File: src/rtl/ber_phase_scan_ctrl_pkg.sv
// rtl/ber_phase_scan_ctrl_pkg.sv - shared constants and FSM encoding for the BER phase scan controller
package ber_phase_scan_ctrl_pkg;

    localparam int PHASE_W       = 2;
    localparam int NUM_PHASES    = 4;
    localparam int BER_W_DEFAULT = 4;

    typedef enum logic [2:0] {
        ST_IDLE,
        ST_ARM,
        ST_RUN,
        ST_EVAL,
        ST_APPLY,
        ST_LOCK
    } state_e;

endpackage

File: src/rtl/ber_phase_scan_ctrl_valid_strobe_gen.sv
// rtl/ber_phase_scan_ctrl_valid_strobe_gen.sv - one-cycle strobe every period_i cycles while enabled
module valid_strobe_gen (
    input  logic       clk,
    input  logic       rst,
    input  logic       enable_i,
    input  logic [7:0] period_i,
    output logic       strobe_o
);

    logic [7:0] cnt_q, cnt_d;
    logic       strobe_q, strobe_d;
    logic       wrap;

    assign wrap = (cnt_q == period_i - 8'd1);

    always_comb begin
        cnt_d    = '0;
        strobe_d = 1'b0;
        if (enable_i) begin
            cnt_d    = wrap ? 8'd0 : cnt_q + 8'd1;
            strobe_d = wrap;
        end
    end

    always_ff @(posedge clk or negedge rst) begin
        if (!rst) begin
            cnt_q    <= '0;
            strobe_q <= 1'b0;
        end else begin
            cnt_q    <= cnt_d;
            strobe_q <= strobe_d;
        end
    end

    // Gate with the live enable so a strobe registered on the last enabled cycle never leaks out.
    assign strobe_o = strobe_q & enable_i;

endmodule

File: src/rtl/ber_phase_scan_ctrl.sv
// rtl/ber_phase_scan_ctrl.sv - scans four sampling phases against a BER checker and locks on the best one
module ber_phase_scan_ctrl
    import ber_phase_scan_ctrl_pkg::*;
#(
    parameter int BER_W     = BER_W_DEFAULT,
    parameter int VALID_DIV = 4,
    parameter int TIMEOUT   = 4096
) (
    input  logic               clk,
    input  logic               rst,
    input  logic               i_start,
    input  logic               i_done,
    input  logic [BER_W-1:0]   i_min_ber,
    input  logic [BER_W-1:0]   i_min_delay,
    output logic               o_enable,
    output logic [PHASE_W-1:0] o_phase,
    output logic               o_valid,
    output logic [PHASE_W-1:0] o_best_phase,
    output logic [BER_W-1:0]   o_best_delay,
    output logic [BER_W-1:0]   o_best_ber,
    output logic               o_lock,
    output logic               o_busy
);

    localparam logic [15:0]        TMO_LAST   = 16'(TIMEOUT - 1);
    localparam logic [PHASE_W-1:0] LAST_PHASE = PHASE_W'(NUM_PHASES - 1);
    localparam logic [7:0]         DIV        = 8'(VALID_DIV);

    state_e             state_q;
    logic [PHASE_W-1:0] phase_cnt_q;
    logic [15:0]        tmo_cnt_q;
    logic               enable_q;
    logic [PHASE_W-1:0] phase_q;
    logic               busy_q;
    logic               lock_q;

    logic               failed_q;
    logic [BER_W-1:0]   cap_ber_q;
    logic [BER_W-1:0]   cap_delay_q;

    logic               best_valid_q;
    logic [PHASE_W-1:0] best_phase_q;
    logic [BER_W-1:0]   best_delay_q;
    logic [BER_W-1:0]   best_ber_q;

    logic [PHASE_W-1:0] pub_phase_q;
    logic [BER_W-1:0]   pub_delay_q;
    logic [BER_W-1:0]   pub_ber_q;

    logic               start_scan;
    logic               eval_take;

    assign start_scan = i_start && (state_q == ST_IDLE || state_q == ST_LOCK);
    // First passing phase always qualifies, even with an all-ones error count.
    assign eval_take  = !failed_q && (!best_valid_q || cap_ber_q < best_ber_q);

    always_ff @(posedge clk or negedge rst) begin
        if (!rst) begin
            state_q      <= ST_IDLE;
            phase_cnt_q  <= '0;
            tmo_cnt_q    <= '0;
            enable_q     <= 1'b0;
            phase_q      <= '0;
            busy_q       <= 1'b0;
            lock_q       <= 1'b0;
            failed_q     <= 1'b0;
            cap_ber_q    <= '0;
            cap_delay_q  <= '0;
            best_valid_q <= 1'b0;
            best_phase_q <= '0;
            best_delay_q <= '0;
            best_ber_q   <= '1;
            pub_phase_q  <= '0;
            pub_delay_q  <= '0;
            pub_ber_q    <= '1;
        end else if (start_scan) begin
            state_q      <= ST_ARM;
            phase_cnt_q  <= '0;
            phase_q      <= '0;
            enable_q     <= 1'b0;
            busy_q       <= 1'b1;
            lock_q       <= 1'b0;
            best_valid_q <= 1'b0;
            best_phase_q <= '0;
            best_delay_q <= '0;
            best_ber_q   <= '1;
        end else begin
            case (state_q)
                ST_ARM: begin
                    state_q   <= ST_RUN;
                    enable_q  <= 1'b1;
                    tmo_cnt_q <= '0;
                end
                ST_RUN: begin
                    tmo_cnt_q <= tmo_cnt_q + 16'd1;
                    if (i_done) begin
                        state_q     <= ST_EVAL;
                        enable_q    <= 1'b0;
                        failed_q    <= 1'b0;
                        cap_ber_q   <= i_min_ber;
                        cap_delay_q <= i_min_delay;
                    end else if (tmo_cnt_q == TMO_LAST) begin
                        state_q  <= ST_EVAL;
                        enable_q <= 1'b0;
                        failed_q <= 1'b1;
                    end
                end
                ST_EVAL: begin
                    if (eval_take) begin
                        best_valid_q <= 1'b1;
                        best_phase_q <= phase_cnt_q;
                        best_delay_q <= cap_delay_q;
                        best_ber_q   <= cap_ber_q;
                    end
                    if (phase_cnt_q == LAST_PHASE) begin
                        state_q <= ST_APPLY;
                        phase_q <= eval_take ? phase_cnt_q : best_phase_q;
                    end else begin
                        state_q     <= ST_ARM;
                        phase_cnt_q <= phase_cnt_q + PHASE_W'(1);
                        phase_q     <= phase_cnt_q + PHASE_W'(1);
                    end
                end
                ST_APPLY: begin
                    busy_q <= 1'b0;
                    if (best_valid_q) begin
                        state_q     <= ST_LOCK;
                        enable_q    <= 1'b1;
                        pub_phase_q <= best_phase_q;
                        pub_delay_q <= best_delay_q;
                        pub_ber_q   <= best_ber_q;
                        lock_q      <= (best_ber_q == '0);
                    end else begin
                        state_q     <= ST_IDLE;
                        pub_phase_q <= '0;
                        pub_delay_q <= '0;
                        pub_ber_q   <= '1;
                        lock_q      <= 1'b0;
                    end
                end
                default: begin
                end
            endcase
        end
    end

    valid_strobe_gen u_valid_strobe_gen (
        .clk      (clk),
        .rst      (rst),
        .enable_i (enable_q),
        .period_i (DIV),
        .strobe_o (o_valid)
    );

    assign o_enable     = enable_q;
    assign o_phase      = phase_q;
    assign o_best_phase = pub_phase_q;
    assign o_best_delay = pub_delay_q;
    assign o_best_ber   = pub_ber_q;
    assign o_lock       = lock_q;
    assign o_busy       = busy_q;

endmodule
File: config.mk
export PLATFORM = ihp-sg13g2
export DESIGN_NAME = ber_phase_scan_ctrl
export DESIGN_NICKNAME = d
export VERILOG_FILES = /design/src/rtl/ber_phase_scan_ctrl_pkg.sv /design/src/rtl/ber_phase_scan_ctrl_valid_strobe_gen.sv /design/src/rtl/ber_phase_scan_ctrl.sv
export SDC_FILE = /design/constraint.sdc
export NUM_CORES = 1
export LEC_CHECK = 0
export BUFFER_PORTS_ARGS = -buffer_cell sg13g2_buf_2
export CAP_MARGIN = 20
export CORE_MARGIN = 20
export CORE_UTILIZATION = 50
export CTS_CLUSTER_DIAMETER = 80
export DETAILED_ROUTE_END_ITERATION = 7
export PLACE_DENSITY = 0.73
export SLEW_MARGIN = 15
export SYNTH_ARGS = -nofsm -noshare
export SYNTH_HDL_FRONTEND = slang
export SYNTH_HIERARCHICAL = 1
export SYNTH_SLANG_ARGS = --single-unit
File: constraint.sdc
create_clock -name clk -period 1.2 [get_ports clk]
set_clock_uncertainty 0.05 [all_clocks]
set_input_delay 0.36 -clock clk [delete_from_list [all_inputs] [get_ports clk]]
set_output_delay 0.36 -clock clk [all_outputs]
set_load 0.01 [all_outputs]
==> results.tsv, run 1 <==
metric	value	unit
antenna_found_initial	0	
drtAntennaViolNets	0	
powerDensity	1070	mW/mm^2
violations	fanout limit	
postLayoutCellArea	0.00743	mm^2
clock_path_buffers	2	
rsz0062_at_grt	yes	
worst_ir_drop_vdd	13.8	mV
final_util	63.9	%
die_w	150	um
synth_xor_area_share	3.35	%
cts_tree	built	
first_pass_iters	4	
cts-root-buf	buf_4	
min_period	1180	ps
wl_metal2	5.23	mm
routed-wl-metal3	4.29	mm
hold_path_class	input port to flop	
end_kind	flop	
grt-ovfl-total	0	
antenna_cells	0	
core	0.0116	mm^2
gp_congestion	0.484	
syn-cell-area	0.00607	mm^2
hold_viol	0	
cts_buffers	17	
fmax	846	MHz
yosys_warnings	4	
nWellTaps	0	
place_ws	0.410	ps
avgSynthCellArea	16.5	um^2
whs	139	ps
status	finished with violations	
synth_simple_gate_area_share	20.6	%
insertion_delay	330	ps
io_pins	28	
grt_util_all_layers	6.22	%
cp_max_fo	5	
synth.largest_area_cell	dfrbpq_1	
setup_slack	17.6	ps
die_h	150	um
p_total	0.00797	W
ys_types	29	
vias_per_cell	5.48	
drv_cap	0	
grt_max_degree	17	
drtIter0Drc	131	
via_count	2749	
portBuffers	27	
dp_hpwl	7.40	mm
cts_htree_levels	4	
syn2layout_area_growth	22.4	%
grt_pass1_wl	15.8	mm
placed_area	0.00691	mm^2
layout-drive-gt1-share	13.7	%
critical_path_arrival	1340	ps
synth_mux_area_share	6.28	%
crit_path_start_kind	flop	
max_slew_margin	88.6	%
setup_violations	0	
synth_cells	367	
finalWirelength	9.70	mm
tightestPinTransition	286	ps
netlist.area_leader.share	52.5	%
slew_violations	0	
synth_comb_area_leader	simple AND/OR/NAND/NOR gates	
drv_fanout	1	
wl_metal4	175	um
yosysSeqAreaShare	52.5	%
worstSetupPathType	flop to flop	
die_area	0.0226	mm^2
row_count	28	
drc	0	
nets	501	
ys_ff_latch	65	
grt_pass1_vias	2828	
start_util	52.2	%
topRoutingLayerUsed	Metal4	
wl_per_cell	19.3	um
worst-endpoint-required	1350	ps
finalCritPeriodShare	98.5	%
clk_pin_slew	30	ps
p_leak	306	nW
r2r_setup_slack	20	ps
cts.sinks	65	
synth_compound_gate_area_share	12.3	%
synth.area.top_cells	dfrbpq_1 (52%), mux2_1 (6.3%), o21ai_1 (6.1%)	
critical path, stage by stage, from the launching register on:
cell	delay (ps)
dfrbpq_1	190
nand4_1	180
nor4_2	210
buf_2	140
nand3_1	100
xor2_1	110
o21ai_1	80
routing by layer:
metal	vias up	global-route usage [%]
Metal5	-	0
Metal4	0	0
Metal3	44	10.4
Metal2	1175	15.0
Metal1	1530	-
per-stage QoR:
step / TNS, ps / instances
5_1_grt: -313 / 502
4_1_cts: 0 / 499
2_1_floorplan: -3.16 / 394
6_report: 0 / 502
3_3_place_gp: 0 / 467
3_5_place_dp: 0 / 467
synthesized netlist by cell type:
cell type  count
nand3b_1       2
nand2b_1       8
mux2_1        21
a21o_1         7
nor4_2         3
nand3_1       21
inv_1         33
xnor2_1        8
buf_2          2
a22oi_1        8
dfrbpq_1      65
nor2b_1        6
nand2b_2       1
nand2_1       33
buf_1         11
or2_1          1
a21oi_1       17
tielo          1
o21ai_1       41
or4_1          1
nor2_1        27
nor4_1         2
xor2_1         6
nand4_1        6
and2_1        16
a221oi_1       3
nor3_1        15
tiehi          1
buf_4          1
state kept, by name (all words and copies together), names as in the netlist, 2 cells and up:
name,count
o_best_ber,4
o_best_delay,4
tmo_cnt_q,16
o_phase,2
o_best_phase,2
state_q,3
phase_cnt_q,2
best_phase_q,2
best_delay_q,4
u_valid_strobe_gen/cnt_q,8
best_ber_q,4
cap_delay_q,4
cap_ber_q,4
what timing repair did:
item	4_1_cts	5_1_grt
setup buffers	0	3
resized for setup	1	6
pin swaps	0	3
setup endpoints to repair	1	24
hold buffers	0	0
layout by cell type (no fill, tap or decap), drive strengths merged, types with 5 or more instances in the layout:
| master | instances |
|---|---|
| nor4 | 5 |
| nor2b | 6 |
| xnor2 | 8 |
| a21oi | 17 |
| mux2 | 21 |
| nor3 | 15 |
| buf | 107 |
| a21o | 7 |
| nand4 | 6 |
| dfrbpq | 65 |
| xor2 | 6 |
| nand2 | 33 |
| nor2 | 27 |
| o21ai | 41 |
| tielo | 23 |
| and2 | 16 |
| nand2b | 9 |
| inv | 48 |
| a22oi | 8 |
| nand3 | 21 |
| tiehi | 6 |
power by group:
group / total [W] / switching [W] / internal, W
Combinational: 0.00212 / 0.00109 / 0.00104
Sequential: 0.00417 / 0.000302 / 0.00387
Clock: 0.00167 / 0.000632 / 0.00104
Total: 0.00797 / 0.00202 / 0.00594
cells by family after synthesis:
family / after synthesis
AO/OA/AOI/OAI: 76
AND/OR/NAND/NOR: 142
multiplexers: 21
other: 2
XOR/XNOR: 14
buffers and inverters: 47
flip-flops: 65
final cells by class:
type / count / area [um^2]
multi-input combinational: 253 / 2590
sequential: 65 / 3190
fill: 583 / 4200
timing repair buffer: 90 / 789
clock buffer: 17 / 392
tie: 29 / 210
clock inverter: 15 / 81.6
inverter: 33 / 180
path summary, 6_finish.rpt:
path                                                start                          end  cells past startpoint
worst max-delay path             tmo_cnt_q[9]$_DFFE_PN0P_    tmo_cnt_q[14]$_DFFE_PN0P_                      6
worst min-delay path                         i_min_ber[3]     cap_ber_q[3]$_DFFE_PN0P_                      3
worst max register to register   tmo_cnt_q[9]$_DFFE_PN0P_    tmo_cnt_q[14]$_DFFE_PN0P_                      6
worst min register to register  o_best_ber[3]$_DFFE_PN1P_    o_best_ber[3]$_DFFE_PN1P_                      2
max in group asynchronous                             rst  o_best_delay[3]$_DFFE_PN0P_                      3
min in group asynchronous                             rst     tmo_cnt_q[4]$_DFFE_PN0P_                      1
(Power assumes the default switching activity.)
==> inputs of run 2 (changes only) <==
CORE_MARGIN = default   (was 20)
CORE_UTILIZATION = 51   (was 50)
CTS_CLUSTER_SIZE = 7   (was default)
PLACE_DENSITY = 0.74   (was 0.73)
==> results.tsv, run 2 (synthesis results as in run 1) <==
metric	value	unit
status	finished with violations	
violations	fanout limit	
syn2layout_area_growth	25.2	%
drv_fanout	1	
grt-ovfl-total	0	
worst_r2r_endpoint	tmo_cnt_q[13]$_DFFE_PN0P_	
hold_viol	0	
top_regs	tmo_cnt_q x16, u_valid_strobe_gen/cnt_q x8	
first_pass_iters	4	
cts_buffers	17	
finalCritPeriodShare	96.7	%
combPwrFrac	26.9	%
r2r_setup_slack	40	ps
insertion_delay	330	ps
drc	0	
power.share.clock	20.9	%
worst_ir_drop_vdd	15.7	mV
p_seq_share	52.3	%
cts-root-buf	buf_4	
crit_path_start_kind	flop	
p_total	0.00804	W
end_kind	flop	
drv_cap	0	
hold_depth	3	
worst-r2r-cell-count	6	
wl_per_cell	20.2	um
clk_pin_slew	30	ps
cts.sinks	65	
hold_path_end	cap_ber_q[0]$_DFFE_PN0P_	
grt_util_metal4	0	%
dp_hpwl	7.52	mm
die_h	144	um
min_period	1160	ps
grt_use_metal3	10.5	%
fmax	862	MHz
tightestPinTransition	219	ps
internal_power	0.00599	W
nets	513	
rsz0062_at_grt	yes	
grt_max_degree	17	
die_w	144	um
path_buf_inv	1	
regMostFlops	tmo_cnt_q	
max_slew_margin	91.3	%
powerDensity	1060	mW/mm^2
final_cell_mix	buf_1 (53), dfrbpq_1 (50), inv_1 (45), o21ai_1 (41), buf_2 (40)	
nWellTaps	0	
cp_max_fo	5	
cp_slowest_cell	nor4_2	
setup_violations	0	
cts_htree_levels	4	
die_area	0.0208	mm^2
cts_tree	built	
layout-drive-gt1-share	18.1	%
top_usage_layer	Metal2	
grt_pass1_vias	2785	
worst-endpoint-required	1360	ps
gp_congestion	0.461	
min_from	i_min_ber[0]	
cp_top_family	simple AND/OR/NAND/NOR gates	
hold_path_class	input port to flop	
switching_share	25.5	%
portBuffers	27	
via_count	2848	
io_pins	28	
crit_chain	nand4_1, nor4_2, buf_1, a21oi_1, o21ai_1, nand2_1	
finalWirelength	10.4	mm
antenna_found_initial	0	
placed_area	0.00691	mm^2
max_stage_delay	240	ps
grt_util_all_layers	6.94	%
fillCellCount	557	
critical_path_arrival	1320	ps
core	0.0115	mm^2
row_count	28	
whs	138	ps
antenna_cells	0	
slew_violations	0	
drtIter0Drc	200	
drtAntennaViolNets	0	
use_metal2	18.2	%
vias_per_cell	5.54	
start_util	52.9	%
p_leak	290	nW
largest_reg_flops	16	
final_common_cell	buf_1	
worstReg2RegStart	tmo_cnt_q[9]$_DFFE_PN0P_	
worstSetupPathType	flop to flop	
p_switching	0.00205	W
postLayoutCellArea	0.00760	mm^2
grt_pass1_wl	16.5	mm
clock_path_buffers	2	
fin_setup_tns	0	ps
[run 2: cell types whose count changed in the layout (fill, tap and decap cells not counted), moves of 2 or more]
| cell | before | now |
|---|---|---|
| buf_4 | 4 | 6 |
| buf_2 | 36 | 40 |
| dfrbpq_2 | 4 | 15 |
| buf_1 | 48 | 53 |
| dfrbpq_1 | 61 | 50 |
| inv_1 | 48 | 45 |
| inv_2 | 0 | 3 |
[run 2: routing by layer]
layer   share of wire, %  up-vias  routed length (um)
Metal1                 -     1557                   -
Metal2                56     1236                5780
Metal3                41       50                4270
Metal4               2.7        5                 280
Metal5              0.48        -                  50
[run 2: power groups by stage]
| stage | Combinational [W] | Sequential (W) | Clock, W |
|---|---|---|---|
| 6_report | 0.00216 | 0.00421 | 0.00168 |
| 5_1_grt | 0.00242 | 0.00428 | 0.00183 |
| 4_1_cts | 0.00201 | 0.00421 | 0.00171 |
| 3_5_place_dp | 0.00199 | 0.00424 | 0 |
| 3_3_place_gp | 0.00192 | 0.00423 | 0 |
| 2_1_floorplan | 0.00141 | 0.00414 | 0 |
[run 2: tightest hold or removal path: cells and delay by family]
family | cells | cell delay (ps)
buf+inv | 1 | 60
compound gates | 1 | 40
simple gates | 1 | 30
[run 2: per-stage QoR]
stage / util [%] / cells / setup WS [ps]
2_1_floorplan: - / 394 / -3.16
3_3_place_gp: 60.2 / 465 / 49.6
3_5_place_dp: 60.2 / 465 / 8.32
5_1_grt: 66.2 / 514 / -44.6
6_report: 66.2 / 514 / 40.1
4_1_cts: 64.3 / 497 / 16.9
[run 2: what timing repair did]
action	CTS	global route
hold buffers	0	0
resized for setup	1	33
setup buffers	0	17
endpoints found under the setup margin	1	46
pin swaps	0	8
[run 2: how the worst max path moves through the flow]
| stage | start | to | slack, ps | cells past startpoint |
|---|---|---|---|---|
| 2_1_floorplan | tmo_cnt_q[0]$_DFFE_PN0P_ | tmo_cnt_q[15]$_DFFE_PN0P_ | -3 | 6 |
| 3_3_place_gp | i_start | best_delay_q[0]$_DFFE_PN0P_ | 50 | 6 |
| 3_5_place_dp | i_start | best_delay_q[0]$_DFFE_PN0P_ | 8 | 6 |
| 4_1_cts | tmo_cnt_q[10]$_DFFE_PN0P_ | tmo_cnt_q[15]$_DFFE_PN0P_ | 20 | 5 |
| 5_1_grt | tmo_cnt_q[9]$_DFFE_PN0P_ | tmo_cnt_q[13]$_DFFE_PN0P_ | -40 | 6 |
| 6_report | tmo_cnt_q[9]$_DFFE_PN0P_ | tmo_cnt_q[13]$_DFFE_PN0P_ | 40 | 6 |
[run 2: final cells by class]
cell class              instances  area, um^2  area share, %
clock buffers                  17         392           5.16
clock inverters                15        81.6           1.07
inverters                      33         185           2.43
multi-input cells             253        2610           34.3
flip-flops and latches         65        3210           42.3
tie cells                      29         210           2.77
repair buffers                102         914           12.0
==> inputs of run 3 (changes only) <==
GPL_TIMING_DRIVEN = 0   (was default)
==> results.tsv, run 3 (synthesis results as in run 1) <==
metric	value	unit
status	finished with violations	
violations	fanout limit, setup timing	
cts_tree	built	
core	0.0115	mm^2
wl_metal4	299	um
finalWirelength	10.6	mm
drtAntennaViolNets	0	
antenna_cells	0	
fmax	833	MHz
finalCritPeriodShare	100	%
rsz0062_at_grt	yes	
regMostFlops	tmo_cnt_q	
tightestPinTransition	285	ps
drv_cap	0	
critical_path_arrival	1370	ps
whs	142	ps
grt_max_degree	17	
end_kind	flop	
drtIter0Drc	233	
top_regs	tmo_cnt_q x16, u_valid_strobe_gen/cnt_q x8	
cts_buffers	17	
powerDensity	1100	mW/mm^2
die_area	0.0208	mm^2
via_count	2876	
grt-ovfl-total	0	
cts.sinks	65	
place_ws	-391	ps
r2r_setup_slack	-0.05	ps
die_w	144	um
start_util	52.9	%
worst_ir_drop_vdd	11.4	mV
routed-wl-metal3	4.25	mm
final_common_cell	dfrbpq_1	
setup_violations	1	
cts_htree_levels	4	
gp_congestion	0.460	
worstSetupPathType	flop to flop	
grt_pass1_vias	2774	
antenna_found_initial	0	
largest_reg_flops	16	
nets	502	
first_pass_iters	4	
layout-drive-gt1-share	20.9	%
setup_slack	-0.0460	ps
row_count	28	
worst-endpoint-required	1370	ps
cp_slowest_cell	dfrbpq_1	
drv_fanout	1	
portBuffers	27	
syn2layout_area_growth	25.0	%
max_slew_margin	88.6	%
instances_no_fill	503	
wl_per_cell	21.1	um
drc	0	
p_leak	286	nW
dpl.cell_count	444	
hold_viol	0	
hold_path_class	input port to flop	
grt_pass1_wl	17.1	mm
vias_per_cell	5.72	
die_h	144	um
cp_max_fo	5	
slew_violations	0	
path_buf_inv	1	
max_stage_delay	220	ps
insertion_delay	330	ps
clock_path_buffers	2	
final_cell_mix	dfrbpq_1 (49), inv_1 (46), o21ai_1 (41), buf_1 (41), buf_2 (38)	
nWellTaps	0	
min_period	1200	ps
io_pins	28	
dp_hpwl	7.38	mm
crit_chain	nand4_1, nor4_2, buf_2, nand4_1, a21o_1, a21o_1	
clk_pin_slew	30	ps
crit_path_start_kind	flop	
grt_util_all_layers	7.06	%
cts-root-buf	buf_4	
cp_top_family	simple AND/OR/NAND/NOR gates	
wl_metal2	6.07	mm
[run 3: where the power goes]
group	internal, W	switching (W)
registers	0.00388	0.000314
clock network	0.00104	0.000649
logic	0.00124	0.00119
[run 3: layout make-up]
class                           instances  area (um^2)
Clock buffer                           17          392
Sequential cell                        65         3210
Fill cell                             585         3890
Tie cell                               29          210
Timing Repair Buffer                   81          764
Buffer                                 10          107
Multi-Input combinational cell        253         2640
Clock inverter                         15         81.6
Inverter                               33          183
[run 3: stage by stage]
stage | power, W | util, % | cell area, um^2 | setup TNS [ps]
floorplan | 0.00555 | - | 6270 | -3.16
global placement | 0.00604 | 56.8 | 6520 | -20210
detailed placement | 0.00619 | 58.2 | 6690 | -11990
CTS | 0.00813 | 64.6 | 7420 | -24.6
global route | 0.00876 | 66.1 | 7590 | -285
finish | 0.00832 | 66.1 | 7590 | -0.0460
[run 3: path summary, 6_finish.rpt]
path                                                start                        end  cells after the start
worst max-delay path            tmo_cnt_q[10]$_DFFE_PN0P_  tmo_cnt_q[15]$_DFFE_PN0P_                      6
worst min-delay path                         i_min_ber[3]   cap_ber_q[3]$_DFFE_PN0P_                      3
worst max register to register  tmo_cnt_q[10]$_DFFE_PN0P_  tmo_cnt_q[15]$_DFFE_PN0P_                      6
worst min register to register  o_best_ber[2]$_DFFE_PN1P_  o_best_ber[2]$_DFFE_PN1P_                      2
max in group asynchronous                             rst  o_best_ber[0]$_DFFE_PN1P_                      4
min in group asynchronous                             rst   best_valid_q$_DFFE_PN0P_                      2
[run 3: routing by layer]
metal | part of all wire (%) | up-vias | track usage, %
Metal1 | - | 1534 | -
Metal5 | 0.14 | - | 0
Metal2 | 57 | 1263 | 19.3
Metal4 | 2.8 | 2 | 0.0657
Metal3 | 40 | 77 | 10.0
[run 3: repair_timing]
| action | 4_1_cts | 5_1_grt |
|---|---|---|
| pin swaps | 10 | 15 |
| gates cloned | 0 | 0 |
| setup buffers | 23 | 10 |
| resized for setup | 34 | 32 |
| setup endpoints to repair | 52 | 51 |
| hold buffers | 0 | 0 |
[run 3: worst reg2reg max path: cells and delay by family, from the launching register on]
| family | cells | stage delay, ps |
|---|---|---|
| AND/OR/NAND/NOR | 3 | 440 |
| AO/OA/AOI/OAI | 2 | 240 |
| flip-flops | 1 | 220 |
| buffers and inverters | 1 | 130 |
